===== src/rtl/updown_counter_display_if.sv =====
// Control and display signal bundle for updown_counter_display.
// The master side drives rate/count controls; the slave side drives LEDs and the display.
interface updown_counter_display_if #(
  parameter int WIDTH  = 16,
  parameter int DIGITS = 8,
  parameter int SEL_W  = 5
);
  logic [SEL_W-1:0]  s;
  logic              en;
  logic              ud;
  logic              mode;
  logic              load;
  logic [WIDTH-1:0]  load_val;
  logic [WIDTH-1:0]  cnt;
  logic              tc;
  logic [6:0]        cnode;
  logic [DIGITS-1:0] an;
  logic              dp;

  modport master (
    output s,
    output en,
    output ud,
    output mode,
    output load,
    output load_val,
    input  cnt,
    input  tc,
    input  cnode,
    input  an,
    input  dp
  );

  modport slave (
    input  s,
    input  en,
    input  ud,
    input  mode,
    input  load,
    input  load_val,
    output cnt,
    output tc,
    output cnode,
    output an,
    output dp
  );
endinterface


===== src/rtl/updown_counter_display.sv =====
// Parametrised up/down counter with rate prescaler, load, wrap/saturate
// and a multiplexed active-low hex seven-segment display.
module updown_counter_display #(
  parameter int WIDTH          = 16,
  parameter int DIGITS         = 8,
  parameter int SEL_W          = 5,
  parameter int REFRESH_CYCLES = 100000
) (
  input logic                     clk,
  input logic                     rst,
  updown_counter_display_if.slave bus
);

  localparam int PW = 2**SEL_W;
  localparam int RW =
    (REFRESH_CYCLES > 1) ? $clog2(REFRESH_CYCLES) : 1;
  localparam int DW =
    (DIGITS > 1) ? $clog2(DIGITS) : 1;
  localparam int XW = 4 * DIGITS;

  logic [PW-1:0]     presc;
  logic [PW-1:0]     tick_mask;
  logic              tick;
  logic [WIDTH-1:0]  cnt;
  logic              tc;
  logic              at_end;
  logic [WIDTH-1:0]  cnt_next;
  logic [RW-1:0]     ref_cnt;
  logic [DW-1:0]     dig;
  logic [XW-1:0]     cnt_ext;
  logic [3:0]        nib;
  logic [6:0]        seg;
  logic [DIGITS-1:0] an_next;
  logic [6:0]        cnode;
  logic [DIGITS-1:0] an;
  logic              dp;

  // Tick when the low s+1 prescaler bits are all ones.
  always_comb begin
    tick_mask = '0;
    for (int i = 0; i < PW; i++) begin
      if (i <= int'(bus.s)) tick_mask[i] = 1'b1;
    end
  end

  assign tick = bus.en & (&(presc | ~tick_mask));

  always_ff @(posedge clk) begin
    if (rst) begin
      presc <= '0;
    end else if (!bus.en) begin
      presc <= '0;
    end else begin
      presc <= presc + PW'(1);
    end
  end

  assign at_end = bus.ud ? (cnt == '1)
                         : (cnt == '0);

  // Natural +1/-1 overflow gives the wrap case.
  always_comb begin
    cnt_next = cnt;
    if (!(at_end && bus.mode)) begin
      cnt_next = bus.ud ? cnt + WIDTH'(1)
                        : cnt - WIDTH'(1);
    end
  end

  always_ff @(posedge clk) begin
    if (rst) begin
      cnt <= '0;
      tc  <= 1'b0;
    end else if (bus.load) begin
      cnt <= bus.load_val;
      tc  <= 1'b0;
    end else if (tick) begin
      cnt <= cnt_next;
      tc  <= at_end;
    end else begin
      tc  <= 1'b0;
    end
  end

  always_ff @(posedge clk) begin
    if (rst) begin
      ref_cnt <= '0;
      dig     <= '0;
    end else if (ref_cnt == RW'(REFRESH_CYCLES - 1)) begin
      ref_cnt <= '0;
      if (dig == DW'(DIGITS - 1)) dig <= '0;
      else                        dig <= dig + DW'(1);
    end else begin
      ref_cnt <= ref_cnt + RW'(1);
    end
  end

  always_comb begin
    cnt_ext = '0;
    cnt_ext[WIDTH-1:0] = cnt;
  end

  // Digits entirely above the counter width stay dark.
  always_comb begin
    nib     = 4'h0;
    an_next = '1;
    for (int i = 0; i < DIGITS; i++) begin
      if (dig == DW'(i)) begin
        nib = cnt_ext[4*i +: 4];
        if (4 * i < WIDTH) an_next[i] = 1'b0;
      end
    end
  end

  always_comb begin
    seg = 7'b1000000;
    unique case (nib)
      4'h0: seg = 7'b1000000;
      4'h1: seg = 7'b1111001;
      4'h2: seg = 7'b0100100;
      4'h3: seg = 7'b0110000;
      4'h4: seg = 7'b0011001;
      4'h5: seg = 7'b0010010;
      4'h6: seg = 7'b0000010;
      4'h7: seg = 7'b1111000;
      4'h8: seg = 7'b0000000;
      4'h9: seg = 7'b0010000;
      4'ha: seg = 7'b0001000;
      4'hb: seg = 7'b0000011;
      4'hc: seg = 7'b1000110;
      4'hd: seg = 7'b0100001;
      4'he: seg = 7'b0000110;
      4'hf: seg = 7'b0001110;
    endcase
  end

  always_ff @(posedge clk) begin
    if (rst) begin
      an    <= {{(DIGITS-1){1'b1}}, 1'b0};
      cnode <= 7'b1000000;
      dp    <= 1'b1;
    end else begin
      an    <= an_next;
      cnode <= seg;
      dp    <= ~((dig == '0) && !bus.en);
    end
  end

  assign bus.cnt   = cnt;
  assign bus.tc    = tc;
  assign bus.an    = an;
  assign bus.cnode = cnode;
  assign bus.dp    = dp;

endmodule


===== src/flat_wrapper.sv =====
// flat-port wrapper written by rule: the top's interface ports become plain ports
module updown_counter_display_flat 
#(
  parameter int WIDTH          = 16,
  parameter int DIGITS         = 8,
  parameter int SEL_W          = 5,
  parameter int REFRESH_CYCLES = 100000
)
  (clk, rst, bus_s, bus_en, bus_ud, bus_mode, bus_load, bus_load_val, bus_cnt, bus_tc, bus_cnode, bus_an, bus_dp);
  updown_counter_display_if #(.WIDTH(WIDTH), .DIGITS(DIGITS), .SEL_W(SEL_W)) bus_i ();
  input logic clk;
  input logic rst;
  input wire logic [$bits(bus_i.s)-1:0] bus_s;
  input wire logic [$bits(bus_i.en)-1:0] bus_en;
  input wire logic [$bits(bus_i.ud)-1:0] bus_ud;
  input wire logic [$bits(bus_i.mode)-1:0] bus_mode;
  input wire logic [$bits(bus_i.load)-1:0] bus_load;
  input wire logic [$bits(bus_i.load_val)-1:0] bus_load_val;
  output wire logic [$bits(bus_i.cnt)-1:0] bus_cnt;
  output wire logic [$bits(bus_i.tc)-1:0] bus_tc;
  output wire logic [$bits(bus_i.cnode)-1:0] bus_cnode;
  output wire logic [$bits(bus_i.an)-1:0] bus_an;
  output wire logic [$bits(bus_i.dp)-1:0] bus_dp;
  assign bus_i.s = bus_s;
  assign bus_i.en = bus_en;
  assign bus_i.ud = bus_ud;
  assign bus_i.mode = bus_mode;
  assign bus_i.load = bus_load;
  assign bus_i.load_val = bus_load_val;
  assign bus_cnt = bus_i.cnt;
  assign bus_tc = bus_i.tc;
  assign bus_cnode = bus_i.cnode;
  assign bus_an = bus_i.an;
  assign bus_dp = bus_i.dp;
  updown_counter_display #(.WIDTH(WIDTH), .DIGITS(DIGITS), .SEL_W(SEL_W), .REFRESH_CYCLES(REFRESH_CYCLES)) u_core (.clk(clk), .rst(rst), .bus(bus_i));
endmodule

===== config.mk =====
export PLATFORM = ihp-sg13g2
export DESIGN_NAME = updown_counter_display_flat
export DESIGN_NICKNAME = d
export VERILOG_FILES = /design/src/rtl/updown_counter_display_if.sv /design/src/rtl/updown_counter_display.sv /design/src/flat_wrapper.sv
export SDC_FILE = /design/constraint.sdc
export NUM_CORES = 1
export LEC_CHECK = 0
export BUFFER_PORTS_ARGS = -buffer_cell sg13g2_buf_2
export CORE_MARGIN = 20
export CORE_UTILIZATION = 60
export CTS_BUF_LIST = sg13g2_buf_8
export DETAILED_ROUTE_END_ITERATION = 8
export PLACE_DENSITY = 0.83
export SLEW_MARGIN = 20
export SYNTH_ARGS = -nofsm -noshare
export SYNTH_HDL_FRONTEND = slang
export SYNTH_SLANG_ARGS = --single-unit

===== constraint.sdc =====
create_clock -name clk -period 3.79 [get_ports clk]
set_clock_uncertainty 0.2 [all_clocks]
set_input_delay 0.5685 -clock clk [delete_from_list [all_inputs] [get_ports clk]]
set_output_delay 0.5685 -clock clk [all_outputs]
set_load 0.05 [all_outputs]

==> results of run 1 <==
-- final cells by class --
type / count / area (µm²) / share of cell area
timing repair buffer: 94 / 782 / 0.0736
multi-input combinational: 458 / 4640 / 0.437
sequential: 81 / 3970 / 0.373
clock buffer: 17 / 401 / 0.0377
tie: 85 / 617 / 0.0580
clock inverter: 15 / 81.6 / 0.00768
inverter: 25 / 136 / 0.0128
-- per-stage QoR --
step	instance area, µm²	power, µW	instances	setup WS [ns]	util
floorplan	9940	1350	705	1.84	-
global placement	10100	1390	743	1.31	0.675
detailed placement	10100	1400	743	1.21	0.675
CTS	10600	1970	775	1.42	0.707
global route	10600	2030	775	1.23	0.707
finish	10600	1960	775	1.38	0.707
-- placed cells by master (no fill, tap or decap), types with 31 or more instances in the layout --
cell,synthesis,routed
tiehi,1,85
nor2_1,84,84
dfrbpq_1,81,81
buf_2,11,55
nand3_1,48,48
inv_1,25,40
buf_1,34,39
o21ai_1,35,35
nand2_1,32,32
nor3_1,31,31
-- kinds of logic after synthesis --
| logic type | after synthesis | synth area share |
|---|---|---|
| AO/OA/AOI/OAI | 93 | 0.102 |
| XOR/XNOR | 52 | 0.0809 |
| buffers and inverters | 81 | 0.0757 |
| flip-flops | 81 | 0.426 |
| multiplexers | 6 | 0.0202 |
| other | 1 | 0.000778 |
| AND/OR/NAND/NOR | 307 | 0.295 |
-- worst max path at each step --
stage / start / to / slack, ns
floorplan: bus_s[3] / u_core.bus.cnt[6]$_SDFFE_PP0P_ / 1.84
global placement: bus_ud / u_core.bus.cnt[13]$_SDFFE_PP0P_ / 1.31
detailed placement: bus_ud / u_core.bus.cnt[15]$_SDFFE_PP0P_ / 1.21
CTS: u_core.bus.cnt[0]$_SDFFE_PP0P_ / u_core.bus.cnt[15]$_SDFFE_PP0P_ / 1.42
global route: u_core.bus.cnt[0]$_SDFFE_PP0P_ / u_core.bus.cnt[15]$_SDFFE_PP0P_ / 1.23
finish: u_core.bus.cnt[0]$_SDFFE_PP0P_ / u_core.bus.cnt[15]$_SDFFE_PP0P_ / 1.38
-- worst max-delay path: stages, from the launching register on --
cell      delay [ns]
dfrbpq_1        0.24
buf_1           0.16
nor3_1          0.37
nand3b_1        0.19
or4_1           0.24
a21oi_1         0.15
or3_1           0.18
buf_1           0.16
buf_1           0.21
o21ai_1         0.11
nand3_1         0.08
-- flip-flops by register name (all words and copies together) (netlist names) --
register,flops
u_core.bus.cnt,16
u_core.presc,32
u_core.bus.an,4
u_core.bus.dp,1
u_core.dig,3
u_core.bus.cnode,7
u_core.ref_cnt,17
u_core.bus.tc,1
-- per-layer routing --
metal / up-vias / part of all wire / track usage
Metal4: 6 / 0.057 / 0.00136
Metal3: 227 / 0.42 / 0.136
Metal5: - / 0.00046 / 0
Metal2: 2119 / 0.52 / 0.235
Metal1: 2401 / - / -
-- report_power, final --
part	switching (µW)	internal [µW]
Sequential	19.4	1180
Combinational	130	62.5
Clock	234	338
Total	383	1580
==> results.md, run 1 <==
- Type of origin of the critical path: flip-flop
- Pwr Density: 185 nW/µm²
- Die X: 165 µm
- Global Route Usage Sum: 0.0901
- Die H: 165 µm
- R2R setup slack: 1.38 ns
- Reg-to-reg startpoint: u_core.bus.cnt[0]$_SDFFE_PP0P_
- Crit Path Max Fanout: 8
- Req. time, crit path: 3.69 ns
- Maxcap violations: 0
- Most used flip-flop cell after synthesis: dfrbpq_1
- Max-fanout violation count: 1
- Initial core utilization: 0.620
- R2r endpoint: u_core.bus.cnt[15]$_SDFFE_PP0P_
- Syn-to-layout area delta: 14.0%
- Seq/Total Area, Yosys: 0.426
- Area share of the largest cell type after synthesis: 0.426
- Top-count cell post-synth: nor2_1
- WL Metal3: 7300 µm
- Worst Hold Depth: 1
- RSZ-0062 raised after global routing: no
- HP Start: u_core.ref_cnt[0]$_SDFF_PP0_
- Max clock buf depth: 2
- Root Buffer: buf_8
- Worst path arrival time: 2.31 ns
- Io pins: 60
- Hold Path Class: reg2reg
- Initial antenna violation count: 0
- Yosys warning count: 1
- Metal2 Wirelength: 8990 µm
- Vias: 4753
- CTS Hold Bufs: 0
- Pleak: 0.324 µW
- Tap Count: 0
- Final hold violation count: 0
- Core ar.: 15000 µm²
- Clk Latency, worst-skew pair: 0.23 ns
- Vias in the first global route: 4625
- Syn Inst Count: 621
- Minimum clock period: 2.41 ns
- Failing checks: max-fanout violations
- Area leader, netlist: dfrbpq_1
- Layout cell share with drive strength beyond 1: 0.0994
- Final period utilization: 0.636
- Synthesized flop and latch total: 81
- Setup TNS: 0 ns
- Vias per std cell: 6.13
- Post-synth top cells: 84 x nor2_1, 81 x dfrbpq_1, 48 x nand3_1, 35 x o21ai_1, 34 x buf_1
- DP HPWL: 13700 µm
- Max VDD drop: 2240 µV
- Row cnt: 32
- H-Tree Depth: 4
- CTS sink cnt: 81
- CP endpoint kind: flip-flop
- Synth cell types: 35
- Starting DRT DRC Count: 355
- Rel. slew slack: 0.839
- Ant. Diodes: 0
- CTS tree: built
- Hold endpoint: u_core.ref_cnt[0]$_SDFF_PP0_
- Quantity of gates resized following cts: 0
- Nets: 789
- Worst slew pin tran: 0.403 ns
- Outcome: finished, violations left
- WL/cell: 22.3 µm
- Largest net degree at the start of global routing: 17
- Post-CTS Setup Inserts: 0
- Number of CTS-inserted buffers: 17
- First-pass GRT wire length: 28400 µm
- Hold_ws: 0.114 ns
- DR DRC count: 0
- Overflow after GRT: 0
- Highest clock rate: 415 MHz
- GP Congestion: 0.531
- Drt total wl: 17300 µm
- Worst-path clk slew: 0.03 ns
- Final Setup Violations: 0
- DRT antenna net count: 0
- Filler instances: 718
- Avg Inst Size Synth: 15.0 µm²
- PortBufs: 55
- DR WL Metal4: 990 µm
- DRT Pass-1 Iters: 5
- Crit Path Class: reg2reg
- Slew Viols, Final: 0
- Die ar.: 27100 µm²
- R2R depth: 10
- Top post-synthesis cells by area: dfrbpq_1 43%, nor2_1 6.5%, nand3_1 4.7%
- Area of the mapped netlist: 9330 µm²
(Power assumes the default switching activity.)
==> run 2, diff against run 1 <==
==> constraint.sdc (replaced) <==
create_clock -name clk -period 2.5 [get_ports clk]
set_clock_uncertainty 0.2 [all_clocks]
set_input_delay 0.375 -clock clk [delete_from_list [all_inputs] [get_ports clk]]
set_output_delay 0.375 -clock clk [all_outputs]
set_load 0.05 [all_outputs]
==> run 2 against run 1 <==
Against the previous run:
- the flow still finishes with violations (max-fanout violations)
- die area unchanged
- utilization increased by 0.19 points
- worst hold slack lost 0.0025 ns
- sequential share of layout area fell by 0.10 points
- largest cell class unchanged
- sequential cell count unchanged
- largest power group unchanged
==> results.md, run 2 (synthesis results as in run 1) <==
- Drt total wl: 17300 µm (about the same)
- WP buf/inv: 2 (was 3)
- Minimum clock period: 2.05 ns (was 2.41 ns)
- Worst-path clk slew: 0.03 ns (about the same)
- Worst slew pin tran: 0.358 ns (was 0.403 ns)
- Reg with most FFs: u_core.presc (unchanged)
- Failing checks: max-fanout violations (unchanged)
- Largest registers: u_core.presc: 32 flops, u_core.ref_cnt: 17 flops, u_core.bus.cnt: 16 flops (unchanged)
- Final period utilization: 0.819 (was 0.636)
- Max-fanout violation count: 1 (unchanged)
- Req. time, crit path: 2.41 ns (was 3.69 ns)
- Global Route Usage Sum: 0.0898 (was 0.0901)
- Final Setup Violations: 0 (unchanged)
- CTS sink cnt: 81 (unchanged)
- RSZ-0062 raised after global routing: no (unchanged)
- Slew Viols, Final: 0 (unchanged)
- Vias: 4695 (was 4753)
- CTS tree: built (unchanged)
- Overflow after GRT: 0 (unchanged)
- Layout cell share with drive strength beyond 1: 0.0988 (was 0.0994)
- Commonest non-fill, non-tap cell in the layout: tiehi (unchanged)
- WL/cell: 22.2 µm (was 22.3 µm)
- Vias per std cell: 6.03 (was 6.13)
- DRT antenna net count: 0 (unchanged)
- DRT Pass-1 Iters: 5 (unchanged)
- Crit Path Class: reg2reg (unchanged)
- Die H: 165 µm (unchanged)
- H-Tree Depth: 4 (unchanged)
- Largest net degree at the start of global routing: 17 (unchanged)
- Setup TNS: 0 ns (unchanged)
- CTS Hold Bufs: 0 (unchanged)
- Area of the multi-input gates: 4640 µm² (unchanged)
- Syn-to-layout area delta: 14.3% (was 14.0%)
- Die X: 165 µm (unchanged)
- Core ar.: 15000 µm² (unchanged)
- Max VDD drop: 4740 µV (was 2240 µV)
- DP HPWL: 13700 µm (about the same)
- CP peak stage delay: 0.28 ns (was 0.37 ns)
- Nets: 793 (was 789)
- Starting DRT DRC Count: 287 (was 355)
- Clk Latency, worst-skew pair: 0.23 ns (about the same)
- DR DRC count: 0 (unchanged)
- Tap Count: 0 (unchanged)
- Total power: 2990 µW (was 1960 µW)
- Ant. Diodes: 0 (unchanged)
- Crit Path Max Fanout: 8 (unchanged)
- CP top delay family: simple AND/OR/NAND/NOR gates (unchanged)
- Filler instances: 733 (was 718)
- Commonest cells after routing, fill and taps aside: 85 x tiehi, 84 x nor2_1, 81 x dfrbpq_1 (unchanged)
- Maxcap violations: 0 (unchanged)
- Max FFs per register: 32 (unchanged)
- FF/Latch Area: 3970 µm² (unchanged)
- Pwr Density: 280 nW/µm² (was 185 nW/µm²)
- CP endpoint kind: flip-flop (unchanged)
- Slowest CP cell: or4_1 (was nor3_1)
- Root Buffer: buf_8 (unchanged)
- Rel. slew slack: 0.857 (was 0.839)
- Outcome: finished, violations left (unchanged)
- Final hold violation count: 0 (unchanged)
- Type of origin of the critical path: flip-flop (unchanged)
- PortBufs: 55 (unchanged)
- Initial antenna violation count: 0 (unchanged)
- Vias in the first global route: 4750 (was 4625)
- Initial core utilization: 0.620 (unchanged)
- First-pass GRT wire length: 28600 µm (was 28400 µm)
- CP Cell Sequence: buf_1 > and4_1 > nand3_1 > or4_1 > a21oi_1 > or3_1 > buf_1 > o21ai_1 > nand3_1 (was buf_1 > nor3_1 > nand3b_1 > or4_1 > a21oi_1 > or3_1 > buf_1 > buf_1 > o21ai_1 > nand3_1)
- Io pins: 60 (unchanged)
- Quantity of gates resized following cts: 0 (unchanged)
- Hold Path Class: reg2reg (unchanged)
- Number of CTS-inserted buffers: 17 (unchanged)
- Pleak: 0.320 µW (was 0.324 µW)
- Max clock buf depth: 2 (unchanged)
- Row cnt: 32 (unchanged)
- Worst path arrival time: 1.96 ns (was 2.31 ns)
- Post-CTS Setup Inserts: 0 (unchanged)
- Highest clock rate: 489 MHz (was 415 MHz)
- GP Congestion: 0.532 (was 0.531)
- Die ar.: 27100 µm² (unchanged)
[run 2: cell count changes in the layout (fill, tap and decap cells not counted), sizes merged]
cell  delta
buf      +4
[run 2: power breakdown]
group / total (µW) / switching (µW) / internal [µW]
clock network: 873 / 360 / 513
registers: 1820 / 27.5 / 1790
logic: 295 / 199 / 96.0
total: 2990 / 586 / 2400
[run 2: final timing paths]
path	from	to	slack, ns	depth (start not counted)
worst max-delay path	u_core.bus.cnt[8]$_SDFFE_PP0P_	u_core.bus.cnt[11]$_SDFFE_PP0P_	0.45	9
worst min-delay path	u_core.ref_cnt[0]$_SDFF_PP0_	u_core.ref_cnt[0]$_SDFF_PP0_	0.11	1
worst max register to register	u_core.bus.cnt[8]$_SDFFE_PP0P_	u_core.bus.cnt[11]$_SDFFE_PP0P_	0.45	9
worst min register to register	u_core.ref_cnt[0]$_SDFF_PP0_	u_core.ref_cnt[0]$_SDFF_PP0_	0.11	1
[run 2: worst reg2reg max path: cells and delay by family, from the launching register on]
kind | cells | stage delay (ns)
simple gates | 5 | 0.89
buf+inv | 2 | 0.38
compound gates | 2 | 0.24
flops | 1 | 0.23
[run 2: per-layer routing]
| layer | global-route usage | wire length [µm] | vias to the layer above |
|---|---|---|---|
| Metal5 | 0 | 25 | - |
| Metal4 | 0.00255 | 997 | 4 |
| Metal3 | 0.136 | 7260 | 192 |
| Metal2 | 0.232 | 9050 | 2091 |
| Metal1 | - | - | 2408 |
[run 2: per-stage QoR]
stage	hold WS (ns)	cells	worst slack, ns	util	cell area (µm²)
global placement	0.101	747	0.411	0.677	10200
CTS	0.112	779	0.515	0.709	10700
finish	0.112	779	0.454	0.709	10700
global route	0.130	779	0.348	0.709	10700
detailed placement	0.102	747	0.315	0.677	10200
floorplan	0.0809	705	0.678	-	9940
[run 2: cell type report]
type,count,share of cell area
clock buffer,17,0.0376
inverter,25,0.0128
multi-input combinational,458,0.436
timing repair buffer,98,0.0761
sequential,81,0.372
clock inverter,15,0.00766
tie,85,0.0579
==> run 3, diff against run 2 <==
==> constraint.sdc (replaced) <==
create_clock -name clk -period 1.9 [get_ports clk]
set_clock_uncertainty 0.2 [all_clocks]
set_input_delay 0.285 -clock clk [delete_from_list [all_inputs] [get_ports clk]]
set_output_delay 0.285 -clock clk [all_outputs]
set_load 0.05 [all_outputs]
==> run 3 against run 2 <==
Against the previous run:
- the flow still finishes with violations (max-fanout violations)
- cell area is 1.4% higher
- via count is 2.6% higher
- count of clock-buffer cells in the layout stayed put
- first-iteration DRC count is 32% higher
- total power is 32% higher
- worst hold slack worse by 0.068 ns
- critical endpoint is now u_core.bus.cnt[14]$_SDFFE_PP0P_
==> results.md, run 3 (synthesis results as in run 1) <==
- Req. time, crit path: 1.81 ns (was 2.41 ns)
- PortBufs: 55 (unchanged)
- Clk Latency, worst-skew pair: 0.23 ns (about the same)
- CP endpoint kind: flip-flop (unchanged)
- Final period utilization: 0.960 (was 0.819)
- WL/cell: 22.7 µm (was 22.2 µm)
- Io pins: 60 (unchanged)
- Commonest non-fill, non-tap cell in the layout: tiehi (unchanged)
- Starting DRT DRC Count: 379 (was 287)
- Type of origin of the critical path: flip-flop (unchanged)
- CTS Hold Bufs: 0 (unchanged)
- Crit Path Max Fanout: 8 (unchanged)
- Highest clock rate: 548 MHz (was 489 MHz)
- Nets: 807 (was 793)
- Sequential share of power: 0.607 (was 0.609)
- Die ar.: 27100 µm² (unchanged)
- CTS tree: built (unchanged)
- Sw Share: 0.198 (was 0.196)
- DRT antenna net count: 0 (unchanged)
- Global Route Usage Sum: 0.0930 (was 0.0898)
- Max VDD drop: 4630 µV (was 4740 µV)
- Max-fanout violation count: 1 (unchanged)
- Reg with most FFs: u_core.presc (unchanged)
- Core ar.: 15000 µm² (unchanged)
- Root Buffer: buf_8 (unchanged)
- Largest net degree at the start of global routing: 17 (unchanged)
- CP Depth: 8 (was 9)
- Worst-path clk slew: 0.03 ns (about the same)
- Minimum clock period: 1.82 ns (was 2.05 ns)
- Vias: 4816 (was 4695)
- Clock share of power: 0.292 (was 0.293)
- Commonest cells after routing, fill and taps aside: 85 x tiehi, 84 x nor2_1, 81 x dfrbpq_1 (unchanged)
- Initial core utilization: 0.620 (unchanged)
- Power Internal: 3160 µW (was 2400 µW)
- Outcome: finished, violations left (unchanged)
- Layout cell share with drive strength beyond 1: 0.108 (was 0.0988)
- Max clock buf depth: 2 (unchanged)
- Setup TNS: 0 ns (unchanged)
- CP Cell Sequence: and3_1 > nand4_1 > or4_1 > a21oi_1 > or3_2 > buf_4 > o21ai_1 > nand3_1 (was buf_1 > and4_1 > nand3_1 > or4_1 > a21oi_1 > or3_1 > buf_1 > o21ai_1 > nand3_1)
- DR DRC count: 0 (unchanged)
- CP peak stage delay: 0.28 ns (about the same)
- GP Congestion: 0.533 (was 0.532)
- Vias per std cell: 6.07 (was 6.03)
- R2R setup slack: 0.08 ns (was 0.45 ns)
- Final Setup Violations: 0 (unchanged)
- Die H: 165 µm (unchanged)
- Row cnt: 32 (unchanged)
- Slew Viols, Final: 0 (unchanged)
- Reg-to-reg startpoint: u_core.bus.cnt[1]$_SDFFE_PP0P_ (was u_core.bus.cnt[8]$_SDFFE_PP0P_)
- CP endpoint: u_core.bus.cnt[14]$_SDFFE_PP0P_ (was u_core.bus.cnt[11]$_SDFFE_PP0P_)
- P_sw: 779 µW (was 586 µW)
- Die X: 165 µm (unchanged)
- Drt total wl: 18000 µm (was 17300 µm)
- R2R depth: 8 (was 9)
- Rel. slew slack: 0.853 (was 0.857)
- Hold Path Class: in2reg (was reg2reg)
- H-Tree Depth: 4 (unchanged)
- DP HPWL: 14100 µm (was 13700 µm)
- Crit Path Class: reg2reg (unchanged)
- DRT Pass-1 Iters: 4 (was 5)
- Initial antenna violation count: 0 (unchanged)
- Failing checks: max-fanout violations (unchanged)
- Number of CTS-inserted buffers: 17 (unchanged)
- Crit. Startpoint: u_core.bus.cnt[1]$_SDFFE_PP0P_ (was u_core.bus.cnt[8]$_SDFFE_PP0P_)
- CP top delay family: simple AND/OR/NAND/NOR gates (unchanged)
- Ant. Diodes: 0 (unchanged)
- Syn-to-layout area delta: 15.9% (was 14.3%)
- Fin util: 0.719 (was 0.709)
- Largest registers: u_core.presc: 32 flops, u_core.ref_cnt: 17 flops, u_core.bus.cnt: 16 flops (unchanged)
- Slowest CP cell: or4_1 (unchanged)
- WP buf/inv: 1 (was 2)
- Worst path arrival time: 1.73 ns (was 1.96 ns)
- CTS sink cnt: 81 (unchanged)
- Pleak: 0.315 µW (was 0.320 µW)
- Maxcap violations: 0 (unchanged)
- Overflow after GRT: 0 (unchanged)
- Comb pwr share: 0.102 (was 0.099)
- First-pass GRT wire length: 29200 µm (was 28600 µm)
- Max FFs per register: 32 (unchanged)
- Worst slew pin tran: 0.368 ns (was 0.358 ns)
- Vias in the first global route: 4651 (was 4750)
- Pwr Density: 365 nW/µm² (was 280 nW/µm²)
- Filler instances: 724 (was 733)
- Tap Count: 0 (unchanged)
- R2r endpoint: u_core.bus.cnt[14]$_SDFFE_PP0P_ (was u_core.bus.cnt[11]$_SDFFE_PP0P_)
- Final hold violation count: 0 (unchanged)
-- run 3: cell types whose count changed in the layout (fill, tap and decap cells not counted) --
| cell | delta |
|---|---|
| buf_1 | +7 |
| buf_2 | +3 |
| buf_4 | +4 |
| nor4_1 | -1 |
| nor4_2 | +1 |
| or3_1 | -1 |
| or3_2 | +1 |
-- run 3: final cells by class --
class / count / area (µm²) / share of cell area
sequential: 81 / 3970 / 0.367
timing repair buffer: 112 / 947 / 0.0876
tie: 85 / 617 / 0.0571
clock inverter: 15 / 81.6 / 0.00755
inverter: 25 / 136 / 0.0126
multi-input combinational: 458 / 4660 / 0.431
clock buffer: 17 / 401 / 0.0371
-- run 3: worst min path at each step --
stage                                      start                             end  slack, ns  cells past startpoint
finish                                       rst  u_core.bus.cnt[0]$_SDFFE_PP0P_       0.04                      2
CTS                                          rst  u_core.bus.cnt[0]$_SDFFE_PP0P_       0.03                      2
floorplan           u_core.ref_cnt[0]$_SDFF_PP0_    u_core.ref_cnt[0]$_SDFF_PP0_       0.08                      1
global route                                 rst  u_core.bus.cnt[0]$_SDFFE_PP0P_       0.03                      2
global placement    u_core.ref_cnt[0]$_SDFF_PP0_    u_core.ref_cnt[0]$_SDFF_PP0_       0.10                      1
detailed placement  u_core.ref_cnt[0]$_SDFF_PP0_    u_core.ref_cnt[0]$_SDFF_PP0_       0.11                      1
-- run 3: through the flow --
stage	hold WS (ns)	instance area [µm²]	worst slack, ns	power [µW]	std cells
final	0.0435	10800	0.0765	3940	793
after global routing	0.0325	10800	-0.0214	4070	793
after CTS	0.0308	10800	0.0386	3960	790
after detailed placement	0.113	10300	-0.0157	2800	758
after global placement	0.100	10300	0.0451	2790	758
after floorplan	0.0809	9940	0.0783	2690	705
-- run 3: power by group through the flow --
| stage | Sequential (µW) | Combinational (µW) | Clock (µW) |
|---|---|---|---|
| finish | 2390 | 400 | 1150 |
| floorplan | 2460 | 227 | 0 |
| detailed placement | 2410 | 391 | 0 |
| global route | 2390 | 435 | 1240 |
| global placement | 2410 | 378 | 0 |
| CTS | 2390 | 393 | 1170 |
-- run 3: repair_timing --
action / in CTS / in global routing
endpoints found under the hold margin: 0 / 0
resized for setup: 0 / 2
endpoints found under the setup margin: 0 / 15
setup buffers: 0 / 3
-- run 3: routing by layer --
metal / wire length, µm / global-route usage / share of wire / up-vias
Metal4: 1100 / 0.00374 / 0.061 / 2
Metal5: 15 / 0 / 0.00083 / -
Metal3: 7590 / 0.136 / 0.42 / 203
Metal2: 9310 / 0.246 / 0.52 / 2169
Metal1: - / - / - / 2442
